**src/rtl/uart_tx_if.sv**
```systemverilog
// Transmit-side port bundle for uart_tx: word request in, serial line and status out.
// o_state is a one-hot debug view of the transmitter FSM.
interface uart_tx_if #(
  parameter int WIDTH_WORD = 8
);
  // Handshake: i_tx_start is a request that the transmitter takes on any clock
  // while o_busy is low (o_busy acts as the inverted ready); i_data_in is
  // captured on that same clock. o_busy then stays high up to and including
  // the one-clock o_tx_done pulse. A request seen while o_busy is high is
  // dropped, not queued.
  logic                  i_tx_start;
  logic [WIDTH_WORD-1:0] i_data_in;
  logic                  o_bit_tx;
  logic                  o_tx_done;
  logic                  o_busy;
  logic [4:0]            o_state;

  modport master (
    output i_tx_start, i_data_in,
    input  o_bit_tx, o_tx_done, o_busy, o_state
  );

  modport slave (
    input  i_tx_start, i_data_in,
    output o_bit_tx, o_tx_done, o_busy, o_state
  );
endinterface

```
**src/rtl/uart_tx.sv**
```systemverilog
// UART transmitter, MSB first, 16 rate ticks per bit, CANT_BIT_STOP stop bits.
// Define UART_TX_PARITY_EN to insert an even-parity bit between data and stop.
module uart_tx #(
  parameter int WIDTH_WORD    = 8,
  parameter int CANT_BIT_STOP = 1
) (
  input  logic    i_clock,
  input  logic    i_reset,
  input  logic    i_rate,
  uart_tx_if.slave tx
);
  localparam int CNT_W = $clog2(WIDTH_WORD) + 1;

  localparam logic [4:0] S_IDLE   = 5'b00001;
  localparam logic [4:0] S_START  = 5'b00010;
  localparam logic [4:0] S_DATA   = 5'b00100;
`ifdef UART_TX_PARITY_EN
  localparam logic [4:0] S_PARITY = 5'b01000;
`endif
  localparam logic [4:0] S_STOP   = 5'b10000;

  logic [4:0]            state, state_next;
  logic [3:0]            tick_cnt, tick_next;
  logic [CNT_W-1:0]      bit_cnt, bit_cnt_next;
  logic [WIDTH_WORD-1:0] shift_buf, shift_next;
  logic                  bit_tx_q, bit_tx_next;
  logic                  done_q, done_next;
  logic                  busy_q, busy_next;

  logic bit_end;
  logic last_data;
  logic last_stop;

  assign bit_end   = i_rate && (tick_cnt == 4'd15);
  assign last_data = (bit_cnt == CNT_W'(WIDTH_WORD - 1));
  assign last_stop = (bit_cnt == CNT_W'(CANT_BIT_STOP - 1));

  always_ff @(posedge i_clock) begin
    if (!i_reset) begin
      state     <= S_IDLE;
      tick_cnt  <= '0;
      bit_cnt   <= '0;
      shift_buf <= '0;
      bit_tx_q  <= 1'b1;
      done_q    <= 1'b0;
      busy_q    <= 1'b0;
    end else begin
      state     <= state_next;
      tick_cnt  <= tick_next;
      bit_cnt   <= bit_cnt_next;
      shift_buf <= shift_next;
      bit_tx_q  <= bit_tx_next;
      done_q    <= done_next;
      busy_q    <= busy_next;
    end
  end

  // Only start acceptance may move the FSM on a clock without i_rate.
  always_comb begin
    state_next = state;
    case (state)
      S_IDLE:  if (tx.i_tx_start && !busy_q) state_next = S_START;
      S_START: if (bit_end) state_next = S_DATA;
`ifdef UART_TX_PARITY_EN
      S_DATA:   if (bit_end && last_data) state_next = S_PARITY;
      S_PARITY: if (bit_end) state_next = S_STOP;
`else
      S_DATA:   if (bit_end && last_data) state_next = S_STOP;
`endif
      S_STOP:  if (bit_end && last_stop) state_next = S_IDLE;
      default: state_next = S_IDLE;
    endcase
  end

  // Buffer rotates rather than shifts so its XOR still equals the word's parity.
  always_comb begin
    tick_next    = tick_cnt;
    bit_cnt_next = bit_cnt;
    shift_next   = shift_buf;
    bit_tx_next  = 1'b1;
    if (state == S_IDLE) begin
      tick_next    = '0;
      bit_cnt_next = '0;
      if (state_next == S_START) shift_next = tx.i_data_in;
    end else if (i_rate) begin
      tick_next = bit_end ? 4'd0 : tick_cnt + 4'd1;
      if (bit_end) bit_cnt_next = (state_next != state) ? '0 : bit_cnt + CNT_W'(1);
      if (bit_end && state == S_DATA)
        shift_next = {shift_buf[WIDTH_WORD-2:0], shift_buf[WIDTH_WORD-1]};
    end

    case (state_next)
      S_START:  bit_tx_next = 1'b0;
      S_DATA:   bit_tx_next = shift_next[WIDTH_WORD-1];
`ifdef UART_TX_PARITY_EN
      S_PARITY: bit_tx_next = ^shift_buf;
`endif
      default:  bit_tx_next = 1'b1;
    endcase

    done_next = (state == S_STOP) && (state_next == S_IDLE);
    busy_next = (state_next != S_IDLE) || done_next;
  end

  assign tx.o_bit_tx  = bit_tx_q;
  assign tx.o_tx_done = done_q;
  assign tx.o_busy    = busy_q;
  assign tx.o_state   = state;
endmodule

```
**src/flat_wrapper.sv**
```systemverilog
// flat-port wrapper written by rule: the top's interface ports become plain ports
module uart_tx_flat 
#(
  parameter int WIDTH_WORD    = 8,
  parameter int CANT_BIT_STOP = 1
)
  (i_clock, i_reset, i_rate, tx_i_tx_start, tx_i_data_in, tx_o_bit_tx, tx_o_tx_done, tx_o_busy, tx_o_state);
  uart_tx_if #(.WIDTH_WORD(WIDTH_WORD)) tx_i ();
  input  logic i_clock;
  input  logic i_reset;
  input  logic i_rate;
  input wire logic [$bits(tx_i.i_tx_start)-1:0] tx_i_tx_start;
  input wire logic [$bits(tx_i.i_data_in)-1:0] tx_i_data_in;
  output wire logic [$bits(tx_i.o_bit_tx)-1:0] tx_o_bit_tx;
  output wire logic [$bits(tx_i.o_tx_done)-1:0] tx_o_tx_done;
  output wire logic [$bits(tx_i.o_busy)-1:0] tx_o_busy;
  output wire logic [$bits(tx_i.o_state)-1:0] tx_o_state;
  assign tx_i.i_tx_start = tx_i_tx_start;
  assign tx_i.i_data_in = tx_i_data_in;
  assign tx_o_bit_tx = tx_i.o_bit_tx;
  assign tx_o_tx_done = tx_i.o_tx_done;
  assign tx_o_busy = tx_i.o_busy;
  assign tx_o_state = tx_i.o_state;
  uart_tx #(.WIDTH_WORD(WIDTH_WORD), .CANT_BIT_STOP(CANT_BIT_STOP)) u_core (.i_clock(i_clock), .i_reset(i_reset), .i_rate(i_rate), .tx(tx_i));
endmodule
```
**config.mk**
```make
export PLATFORM = asap7
export DESIGN_NAME = uart_tx_flat
export DESIGN_NICKNAME = d
export VERILOG_FILES = /design/src/rtl/uart_tx_if.sv /design/src/rtl/uart_tx.sv /design/src/flat_wrapper.sv
export SDC_FILE = /design/constraint.sdc
export NUM_CORES = 1
export LEC_CHECK = 0
export ABC_AREA = 1
export BUFFER_PORTS_ARGS = -buffer_cell BUFx2_ASAP7_75t_R
export CORE_MARGIN = 0.5
export CORE_UTILIZATION = 30
export CORNER = BC
export DETAILED_ROUTE_END_ITERATION = 8
export GPL_TIMING_DRIVEN = 0
export PLACE_DENSITY = 0.56
export SYNTH_ARGS = -nofsm -noshare
export SYNTH_HDL_FRONTEND = slang
export SYNTH_SLANG_ARGS = --single-unit
```
**constraint.sdc**
```tcl
# times in ps, capacitances in fF
create_clock -name i_clock -period 270 [get_ports i_clock]
set_input_delay 27 -clock i_clock [delete_from_list [all_inputs] [get_ports i_clock]]
set_output_delay 27 -clock i_clock [all_outputs]
set_load 2 [all_outputs]
```
==> results of run 1 <==
## routing by layer
layer	wire length, microns	GRT usage, %	up-vias
M3	123	9.087	32
M1	-	-	540
M5	6	1.621	0
M4	17	1.504	9
M2	133	11.70	643
M6	0	0	0
M7	0	0	-
## logic make-up (layout without fill, tap and decap cells)
| logic type | count (synthesis) | count (layout) | share of synthesized area (%) |
|---|---|---|---|
| and+or+nand+nor | 58 | 58 | 31.96 |
| AOI/OAI and AO/OA | 39 | 39 | 24.10 |
| buffers and inverters | 35 | 57 | 9.281 |
| DFF | 23 | 23 | 34.43 |
| other | 1 | 1 | 0.2246 |
## worst max-delay path by stage
stage,from,to,cells past startpoint
final,u_core.tick_cnt[0],u_core.shift_buf[5],6
after detailed placement,u_core.tick_cnt[0],u_core.shift_buf[4],6
after global routing,u_core.tick_cnt[0],u_core.shift_buf[4],6
after floorplan,u_core.tx.o_state[2],u_core.shift_buf[0],8
after CTS,u_core.tick_cnt[0],u_core.shift_buf[5],6
after global placement,u_core.tick_cnt[0],u_core.shift_buf[4],6
## power breakdown
part	total, mW	internal, mW	leakage [nW]	switching, mW
Combinational	0.0883	0.0316	9.22	0.0567
Sequential	0.151	0.143	3.71	0.00797
Clock	0.0817	0.0403	0.359	0.0413
Total	0.321	0.215	13.3	0.106
## state kept, by name (all words and copies together), names as in the netlist
register / flops
u_core.tx.o_state: 4
u_core.bit_cnt: 4
u_core.tx.o_tx_done: 1
u_core.tx.o_busy: 1
u_core.shift_buf: 8
u_core.tick_cnt: 4
u_core.tx.o_bit_tx: 1
## through the flow
step | power [mW] | worst slack (ps) | cells | area (sq um) | hold WS, ps
after floorplan | 0.2308 | 95.04 | 156 | 19.48 | 27.01
after global placement | 0.2456 | 83.75 | 232 | 22.48 | 42.57
after detailed placement | 0.2454 | 83.38 | 232 | 22.48 | 42.18
after CTS | 0.3243 | 80.10 | 236 | 22.93 | 0.5045
after global routing | 0.3326 | 68.28 | 236 | 22.93 | 0.4637
final | 0.3212 | 81.15 | 236 | 22.93 | 1.547
## area by class of cell
cell class	instances	area [sq um]
plain buffers	3	0.2333
multi-input cells	97	10.92
inverters	32	1.575
clock buffers	4	0.4520
flip-flops and latches	23	6.707
well taps	58	1.691
repair buffers	18	1.312
fillers	314	39.64
tie cells	1	0.04374
## cell usage after synthesis
cell type | count | area share (%)
INVx1 | 27 | 6.1
DFFHQNx1 | 23 | 34
NAND2x1 | 20 | 9.0
AOI21x1 | 19 | 11
NOR2x1 | 10 | 4.5
AOI22x1 | 7 | 5.2
NOR2x2 | 7 | 5.2
OAI21x1 | 7 | 4.2
AND3x1 | 5 | 2.2
OR4x1 | 4 | 2.1
AND2x2 | 3 | 1.3
AO21x1 | 3 | 1.3
INVx4 | 3 | 1.3
NAND2x2 | 3 | 2.2
AND4x1 | 2 | 1.0
BUFx2 | 2 | 0.75
OA21x2 | 2 | 1.0
AOI211x1 | 1 | 0.90
BUFx3 | 1 | 0.45
INVx2 | 1 | 0.30
INVx3 | 1 | 0.37
NAND3x1 | 1 | 0.82
NAND3x2 | 1 | 1.5
NOR3x2 | 1 | 1.5
OR3x1 | 1 | 0.45
TIELOx1 | 1 | 0.22
## worst max-delay path: stages, from the launching register on
cell and delay, ps:
DFFHQNx1 55, NOR2x2 19, NAND3x2 25, NOR2x2 29, NOR2x2 25, NAND2x1 11, AOI21x1 9
==> metrics.md, run 1 <==
| Metric | Value |
|---|---|
| Syn nets | `168` |
| Largest net degree at the start of global routing | `14` |
| YS warnings | `1` |
| Antenna viol nets, final | `0` |
| Pins Over Slew Limit | `0` |
| Count of cell types in the netlist | `26` |
| Worst vdd ir | `3454 uV` |
| Max cap viols | `0` |
| Longest Clk Path Bufs | `2` |
| Startpoint types | `flop` |
| Residual DRC | `0` |
| Util after Layout | `36.65%` |
| Pwr/cell area | `14010 nW/um^2` |
| Global-route wire length before repair | `503 microns` |
| Leak pwr | `13.29 nW` |
| Die H | `9.057 microns` |
| Setup TNS | `0 ps` |
| Total number of vias | `1224` |
| DRT iter0 DRCs | `13` |
| 1st-pass router iterations | `2` |
| Post-route minimum period | `188.9 ps` |
| Status | `completed` |
| Post-CTS Hold Fix Bufs | `0` |
| Final setup skew | `3.763 ps` |
| Hold Crit Depth | `2` |
| Post-CTS sizing | `0` |
| Clock net sink count | `23` |
| Placer Congestion | `0.4955` |
| Crit path arrival time | `215 ps` |
| Clock Latency Late Sink | `37 ps` |
| Vias in the first global route | `1202` |
| Commonest non-fill, non-tap cell in the layout | `INVx1` |
| Post-CTS Setup Repair Bufs | `0` |
| Worst R2R Path Depth | `6` |
| CTS tree | `done` |
| Final WL | `281 microns` |
| Synthesis-to-layout area growth | `17.74%` |
| Post-layout net count | `191` |
| RR Startpoint | `u_core.tick_cnt[0]` |
| Port Buf Inserts | `18` |
| Gate Count Post-Synth | `156` |
| Period utilization | `69.95%` |
| CTS buffer count | `3` |
| Hold Path Class | `in -> reg` |
| Max frequency | `5295 MHz` |
| Worst hold path endpoint | `u_core.tx.o_tx_done` |
| Hold Fails Final Rpt | `0` |
| Core area | `62.58 sq um` |
| GR Util All Layers | `4.908%` |
| Worst setup EP type | `flop` |
| Initial core utilization | `31.13%` |
| Largest fanout on the critical path | `8` |
| R2R Setup Slk | `81 ps` |
| Antenna fix cells | `0` |
| WL/cell | `1.191 microns` |
| Worst reg2reg endpoint | `u_core.shift_buf[5]` |
| Final setup fails | `0` |
| Global route overflow | `0` |
| Rel. slew slack | `82.97%` |
| Reg clk slew, reported paths | `28 ps` |
| Mapped Area | `19.48 sq um` |
| H-tree levels | `1` |
| RSZ-0062 raised after global routing | `false` |
| Actual slew at the worst max-slew pin | `54.51 ps` |
| Share of cells above drive strength 1 | `26.40%` |
| DP Wirelength | `222 microns` |
| Root Driver | `BUFx2` |
| Num rows | `29` |
| Syn_area_per_cell | `0.1249 sq um` |
| Worst EP required | `296 ps` |
| Total I/O pin count | `20` |
| Synth Register Bits | `23` |
| Die area | `82.03 sq um` |
| Kind of critical path | `reg -> reg` |
| Die width | `9.057 microns` |
| Vias/cell | `5.186` |
| Most frequent cells in the layout | `INVx1, BUFx2, DFFHQNx1` |
| Register area share after synthesis | `34.43%` |
| Worst hold start | `i_reset` |
Note: power is estimated with default switching activity, not from simulation.
==> run 2: changes to the inputs <==
--- a/config.mk
+++ b/config.mk
@@ -12,7 +12,7 @@
 export CORNER = BC
 export DETAILED_ROUTE_END_ITERATION = 8
 export GPL_TIMING_DRIVEN = 0
-export PLACE_DENSITY = 0.56
+export PLACE_DENSITY = 0.58
 export SYNTH_ARGS = -nofsm -noshare
 export SYNTH_HDL_FRONTEND = slang
 export SYNTH_SLANG_ARGS = --single-unit
==> constraint.sdc (replaced) <==
# times in ps, capacitances in fF
create_clock -name i_clock -period 150 [get_ports i_clock]
set_input_delay 15 -clock i_clock [delete_from_list [all_inputs] [get_ports i_clock]]
set_output_delay 15 -clock i_clock [all_outputs]
set_load 2 [all_outputs]
==> metrics.md, run 2 (same netlist as run 1, synthesis figures left out) <==
| Metric | Value |
|---|---|
| Routed M4 length | `17 microns` |
| Vias in the first global route | `1278` |
| Finished Layout Cells | `259` |
| Global route overflow | `0` |
| DP Wirelength | `222 microns` |
| Failing checks | `negative setup slack` |
| Util after Layout | `40.56%` |
| Final WL | `292 microns` |
| Crit path arrival time | `193 ps` |
| Actual slew at the worst max-slew pin | `48.60 ps` |
| Post-layout net count | `214` |
| Most frequent cells in the layout | `BUFx2, INVx1, AOI21x1` |
| Residual DRC | `0` |
| Startpoint types | `flop` |
| Post-route minimum period | `166.4 ps` |
| Final setup skew | `3.807 ps` |
| CTS buffer count | `3` |
| Placed Cells | `232` |
| Kind of critical path | `reg -> reg` |
| Initial core utilization | `31.13%` |
| GR Util All Layers | `4.866%` |
| Vias/cell | `4.961` |
| Largest fanout on the critical path | `4` |
| Multi-input logic area | `11.11 sq um` |
| Overall power | `607.5 uW` |
| Status | `finished with violations` |
| Hold Fails Final Rpt | `0` |
| Register area | `6.780 sq um` |
| Antenna viol nets, final | `0` |
| M2 Wirelength | `125 microns` |
| Core area | `62.58 sq um` |
| Pins Over Slew Limit | `0` |
| Longest Clk Path Bufs | `2` |
| Total I/O pin count | `20` |
| Final setup fails | `19` |
| Rel. slew slack | `84.81%` |
| WL/cell | `1.127 microns` |
| Max cap viols | `0` |
| Fin area | `25.38 sq um` |
| Antenna fix cells | `0` |
| Hold Path Class | `in -> reg` |
| RR Startpoint | `u_core.tx.o_state[4]` |
| Root Driver | `BUFx2` |
| Largest net degree at the start of global routing | `14` |
| Max frequency | `6011 MHz` |
| Largest Register | `u_core.shift_buf` |
| Critical Path Source | `u_core.tx.o_state[4]` |
| Worst EP required | `176 ps` |
| Fillcell total | `324` |
| Port Buf Inserts | `18` |
| Period utilization | `110.9%` |
| Die area | `82.03 sq um` |
| M3 routed WL | `143 microns` |
| 1st-pass router iterations | `2` |
| Global-route wire length before repair | `503 microns` |
| Placer Congestion | `0.4821` |
| Die width | `9.057 microns` |
| Worst vdd ir | `4415 uV` |
| CTS tree | `done` |
| Clock net sink count | `23` |
| Commonest non-fill, non-tap cell in the layout | `BUFx2` |
| Pre-CTS setup slack | `-33.21 ps` |
| Num rows | `29` |
| DRT iter0 DRCs | `4` |
| Worst setup EP type | `flop` |
| Leak pwr | `16.32 nW` |
| Pwr/cell area | `23930 nW/um^2` |
| Clock Latency Late Sink | `36 ps` |
| Max Used Layer | `M5` |
| Reg clk slew, reported paths | `32 ps` |
| Max FFs per register | `8` |
| RSZ-0062 raised after global routing | `true` |
| Placement-stage cell area | `22.66 sq um` |
| H-tree levels | `1` |
| Share of cells above drive strength 1 | `39.80%` |
| Setup TNS | `-184.5 ps` |
| Final Hold Slack | `1.218 ps` |
| Worst hold start | `i_reset` |
| Total number of vias | `1285` |
| Synthesis-to-layout area growth | `30.31%` |
| Die H | `9.057 microns` |
| Final worst slack | `-16.36 ps` |
==> run 2: cell count changes in the layout (fill, tap and decap cells not counted), sizes merged <==
cell	previous run	this run
BUF	25	48
==> run 2: worst max-delay path, stage by stage, from the launching register on <==
cell and delay [ps]:
DFFHQNx2 58, INVx2 11, AND4x2 28, OAI21x1 12, NAND2x1 14, BUFx3 15, OAI21x1 7, AOI21x1 9
==> run 2: path summary, 6_finish.rpt <==
path	to	slack, ps	cells after the start
worst min register to register	u_core.bit_cnt[0]	45	1
worst max-delay path	u_core.bit_cnt[0]	-16	7
worst min-delay path	u_core.tx.o_tx_done	1	3
worst max register to register	u_core.bit_cnt[0]	-16	7
==> run 2: where the power goes <==
group          internal [mW]  total (mW)  leakage [nW]  switching (mW)
logic                 0.0758       0.185          12.0           0.109
registers              0.259       0.275          3.91          0.0155
clock network         0.0727       0.148         0.359          0.0753
==> run 2: layout make-up <==
type	instances	area share [%]
multi-input combinational	97	43.77
sequential	23	26.71
timing repair buffer	41	13.44
tap	58	6.663
inverter	32	6.318
clock buffer	4	1.781
buffer	3	1.149
tie	1	0.1723
==> run 2: what timing repair did <==
item | 4_1_cts | 5_1_grt
gates resized for setup | 6 | 2
setup buffers | 11 | 4
endpoints found under the hold margin | 8 | 0
setup endpoints to repair | 16 | 20
pin swaps | 9 | 15
hold buffers | 8 | 0
==> run 2: layer usage <==
layer  global-route usage [%]  vias up
M2                      11.12      650
M7                          0        -
M4                      1.089       11
M6                          0        0
M1                          -      586
M3                      9.765       38
M5                      1.567        0
==> run 3: changes to the inputs <==
--- a/config.mk
+++ b/config.mk
@@ -5,11 +5,11 @@
 export SDC_FILE = /design/constraint.sdc
 export NUM_CORES = 1
 export LEC_CHECK = 0
-export ABC_AREA = 1
 export BUFFER_PORTS_ARGS = -buffer_cell BUFx2_ASAP7_75t_R
 export CORE_MARGIN = 0.5
 export CORE_UTILIZATION = 30
 export CORNER = BC
+export CTS_BUF_LIST = BUFx4_ASAP7_75t_R
 export DETAILED_ROUTE_END_ITERATION = 8
 export GPL_TIMING_DRIVEN = 0
 export PLACE_DENSITY = 0.58
==> metrics.md, run 3 <==
| Metric | Value |
|---|---|
| Count of cell types in the netlist | `35` |
| Global route overflow | `0` |
| YS warnings | `1` |
| Placed Cells | `220` |
| GR Util All Layers | `6.037%` |
| Critical Path Source | `u_core.tick_cnt[0]` |
| Cells along the critical path | `OR5x1 > BUFx6f > OA21x2 > OR3x1 > OA211x2` |
| FFs w/ async S/R, synth | `0%` |
| Placement-stage cell area | `21.59 sq um` |
| Antenna fix cells | `0` |
| Port Buf Inserts | `17` |
| Instance count on the critical path | `5` |
| Die area | `78.43 sq um` |
| Clock net sink count | `23` |
| Longest Clk Path Bufs | `2` |
| Syn nets | `159` |
| Worst vdd ir | `6383 uV` |
| Reg clk slew, reported paths | `20 ps` |
| Die width | `8.856 microns` |
| Leak pwr | `16.66 nW` |
| Max frequency | `5792 MHz` |
| CP Capture Point | `u_core.bit_cnt[2]` |
| Worst path top cell family by delay | `simple AND/OR/NAND/NOR gates` |
| Antenna viol nets, final | `0` |
| Hold Fails Final Rpt | `0` |
| Kind of critical path | `reg -> reg` |
| Actual slew at the worst max-slew pin | `43.04 ps` |
| Most frequent cells in the layout | `BUFx2, DFFHQNx1, INVx1` |
| Num rows | `28` |
| Synth Register Bits | `23` |
| Synth Flop Type | `DFFHQNx1` |
| Vias in the first global route | `1359` |
| Fillcell total | `284` |
| Worst R2R Path Depth | `5` |
| Register area share after synthesis | `36.22%` |
| Mapped Area | `18.52 sq um` |
| Hold Path Class | `in -> reg` |
| Clock Latency Late Sink | `40 ps` |
| Finished Layout Cells | `241` |
| RSZ-0062 raised after global routing | `true` |
| CTS buffer count | `3` |
| R2R Setup Slk | `-23 ps` |
| 1st-pass router iterations | `2` |
| Pins Over Slew Limit | `0` |
| Failing checks | `negative setup slack` |
| DP Wirelength | `260.5 microns` |
| Post-route minimum period | `172.7 ps` |
| Max FFs per register | `8` |
| Area contributors post-synth | `DFFHQNx1, OA21x2, AO32x1` |
| Share of the synthesized area in the top cell type | `36.22%` |
| Final setup fails | `18` |
| Worst reg2reg endpoint | `u_core.bit_cnt[2]` |
| Pwr/cell area | `23410 nW/um^2` |
| Startpoint types | `flop` |
| Slowest stage delay, CP | `46 ps` |
| Core area | `58.79 sq um` |
| CP bufs+invs | `1` |
| Rel. slew slack | `86.55%` |
| Worst setup EP type | `flop` |
| WL/cell | `1.485 microns` |
| Multi-input logic area | `10.47 sq um` |
| Worst EP required | `190 ps` |
| Synthesis-to-layout area growth | `30.55%` |
| Final WL | `358 microns` |
| Max cap viols | `0` |
| Register area | `6.751 sq um` |
| Placer Congestion | `0.4915` |
| Final setup skew | `2.720 ps` |
| RR Startpoint | `u_core.tick_cnt[0]` |
| Post-layout net count | `198` |
| Worst hold start | `tx_i_data_in[2]` |
| Vias/cell | `5.755` |
| Fin area | `24.17 sq um` |
| Gate Count Post-Synth | `147` |
| Largest Register | `u_core.shift_buf` |
| Largest fanout on the critical path | `9` |
| Crit path arrival time | `213 ps` |
| Status | `finished with violations` |
| Initial core utilization | `31.50%` |
| Most frequent cell after synthesis | `DFFHQNx1` |
| Worst path slowest cell | `DFFHQNx2` |
| Commonest non-fill, non-tap cell in the layout | `BUFx2` |
| Commonest cells in the netlist | `DFFHQNx1, INVx1, NAND2x1, NOR2x1, OA21x2` |
| Pre-CTS setup slack | `-33.10 ps` |
| Total number of vias | `1387` |
| Die H | `8.856 microns` |
| Share of cells above drive strength 1 | `49.19%` |
| Yosys top cell by area | `DFFHQNx1` |
| Global-route wire length before repair | `604 microns` |
| Syn_area_per_cell | `0.1260 sq um` |
| CTS tree | `done` |
| Residual DRC | `0` |
| H-tree levels | `1` |
| DRT iter0 DRCs | `20` |
| Root Driver | `BUFx4` |
| Largest net degree at the start of global routing | `14` |
| Period utilization | `115.1%` |
| Total I/O pin count | `20` |
| Final worst slack | `-22.66 ps` |
## run 3: cell types whose count changed after synthesis, moves of 6 or more
cell | previous run | this run
AOI22x1 | 7 | 1
AO32x1 | 0 | 8
AND4x1 | 2 | 8
NAND2x1 | 20 | 10
NOR2x2 | 7 | 0
OA21x2 | 2 | 10
AOI21x1 | 19 | 3
INVx1 | 27 | 20
## run 3: final cells by class
class / count / area share, %
tap: 56 / 6.755
clock inverter: 1 / 0.2413
sequential: 23 / 27.93
clock buffer: 3 / 1.267
inverter: 22 / 4.403
tie: 1 / 0.1809
multi-input combinational: 92 / 43.31
timing repair buffer: 34 / 12.12
buffer: 9 / 3.800
## run 3: worst reg2reg max path, stage by stage, from the launching register on
cell,delay [ps]
DFFHQNx2,46
OR5x1,41
BUFx6f,20
OA21x2,20
OR3x1,22
OA211x2,24
## run 3: layer usage
layer	wire (microns)	vias to the layer above	global-route usage, %
M7	0	-	0
M6	0	0	0
M5	8	0	2.101
M4	21	8	1.696
M3	172	54	11.33
M2	155	739	14.29
M1	-	586	-
## run 3: kinds of logic (layout without fill, tap and decap cells)
| group | Yosys count | count (layout) | synth area share [%] |
|---|---|---|---|
| other | 1 | 1 | 0.2362 |
| xor gates and xnor gates | 3 | 3 | 2.677 |
| AOI/OAI and AO/OA | 37 | 37 | 24.41 |
| DFF | 23 | 23 | 36.22 |
| and+or+nand+nor | 52 | 52 | 26.77 |
| buffers and inverters | 31 | 69 | 9.685 |
## run 3: what timing repair did
item / in CTS / in global routing
hold buffers: 1 / 1
setup endpoints to repair: 18 / 22
gates resized for setup: 7 / 9
hold endpoints to repair: 3 / 1
setup buffers: 10 / 5
cloned: 0 / 0
pin swaps: 9 / 9
## run 3: report_power, final
group	internal, mW	switching, mW	total, mW
Combinational	0.0841	0.0769	0.161
Sequential	0.260	0.0210	0.281
Clock	0.0506	0.0737	0.124
## run 3: how the worst min path moves through the flow
stage          depth (start not counted)                  end  slack [ps]
3_5_place_dp                           2     u_core.tx.o_busy          39
6_report                               3  u_core.shift_buf[2]         0.5
2_1_floorplan                          3   u_core.tick_cnt[1]          27
5_1_grt                                3  u_core.shift_buf[2]         0.1
4_1_cts                                3  u_core.shift_buf[3]        0.01
3_3_place_gp                           2     u_core.tx.o_busy          40
## run 3: stage by stage
stage	utilization, %	setup TNS, ps	hold WS [ps]	power [mW]
2_1_floorplan	-	-252.8	26.69	0.3987
3_3_place_gp	36.73	-359.3	39.81	0.4234
3_5_place_dp	36.73	-363.6	39.40	0.4249
4_1_cts	39.51	-225.7	0.01468	0.5603
5_1_grt	41.12	-319.5	0.1304	0.5834
6_report	41.12	-258.7	0.5456	0.5658
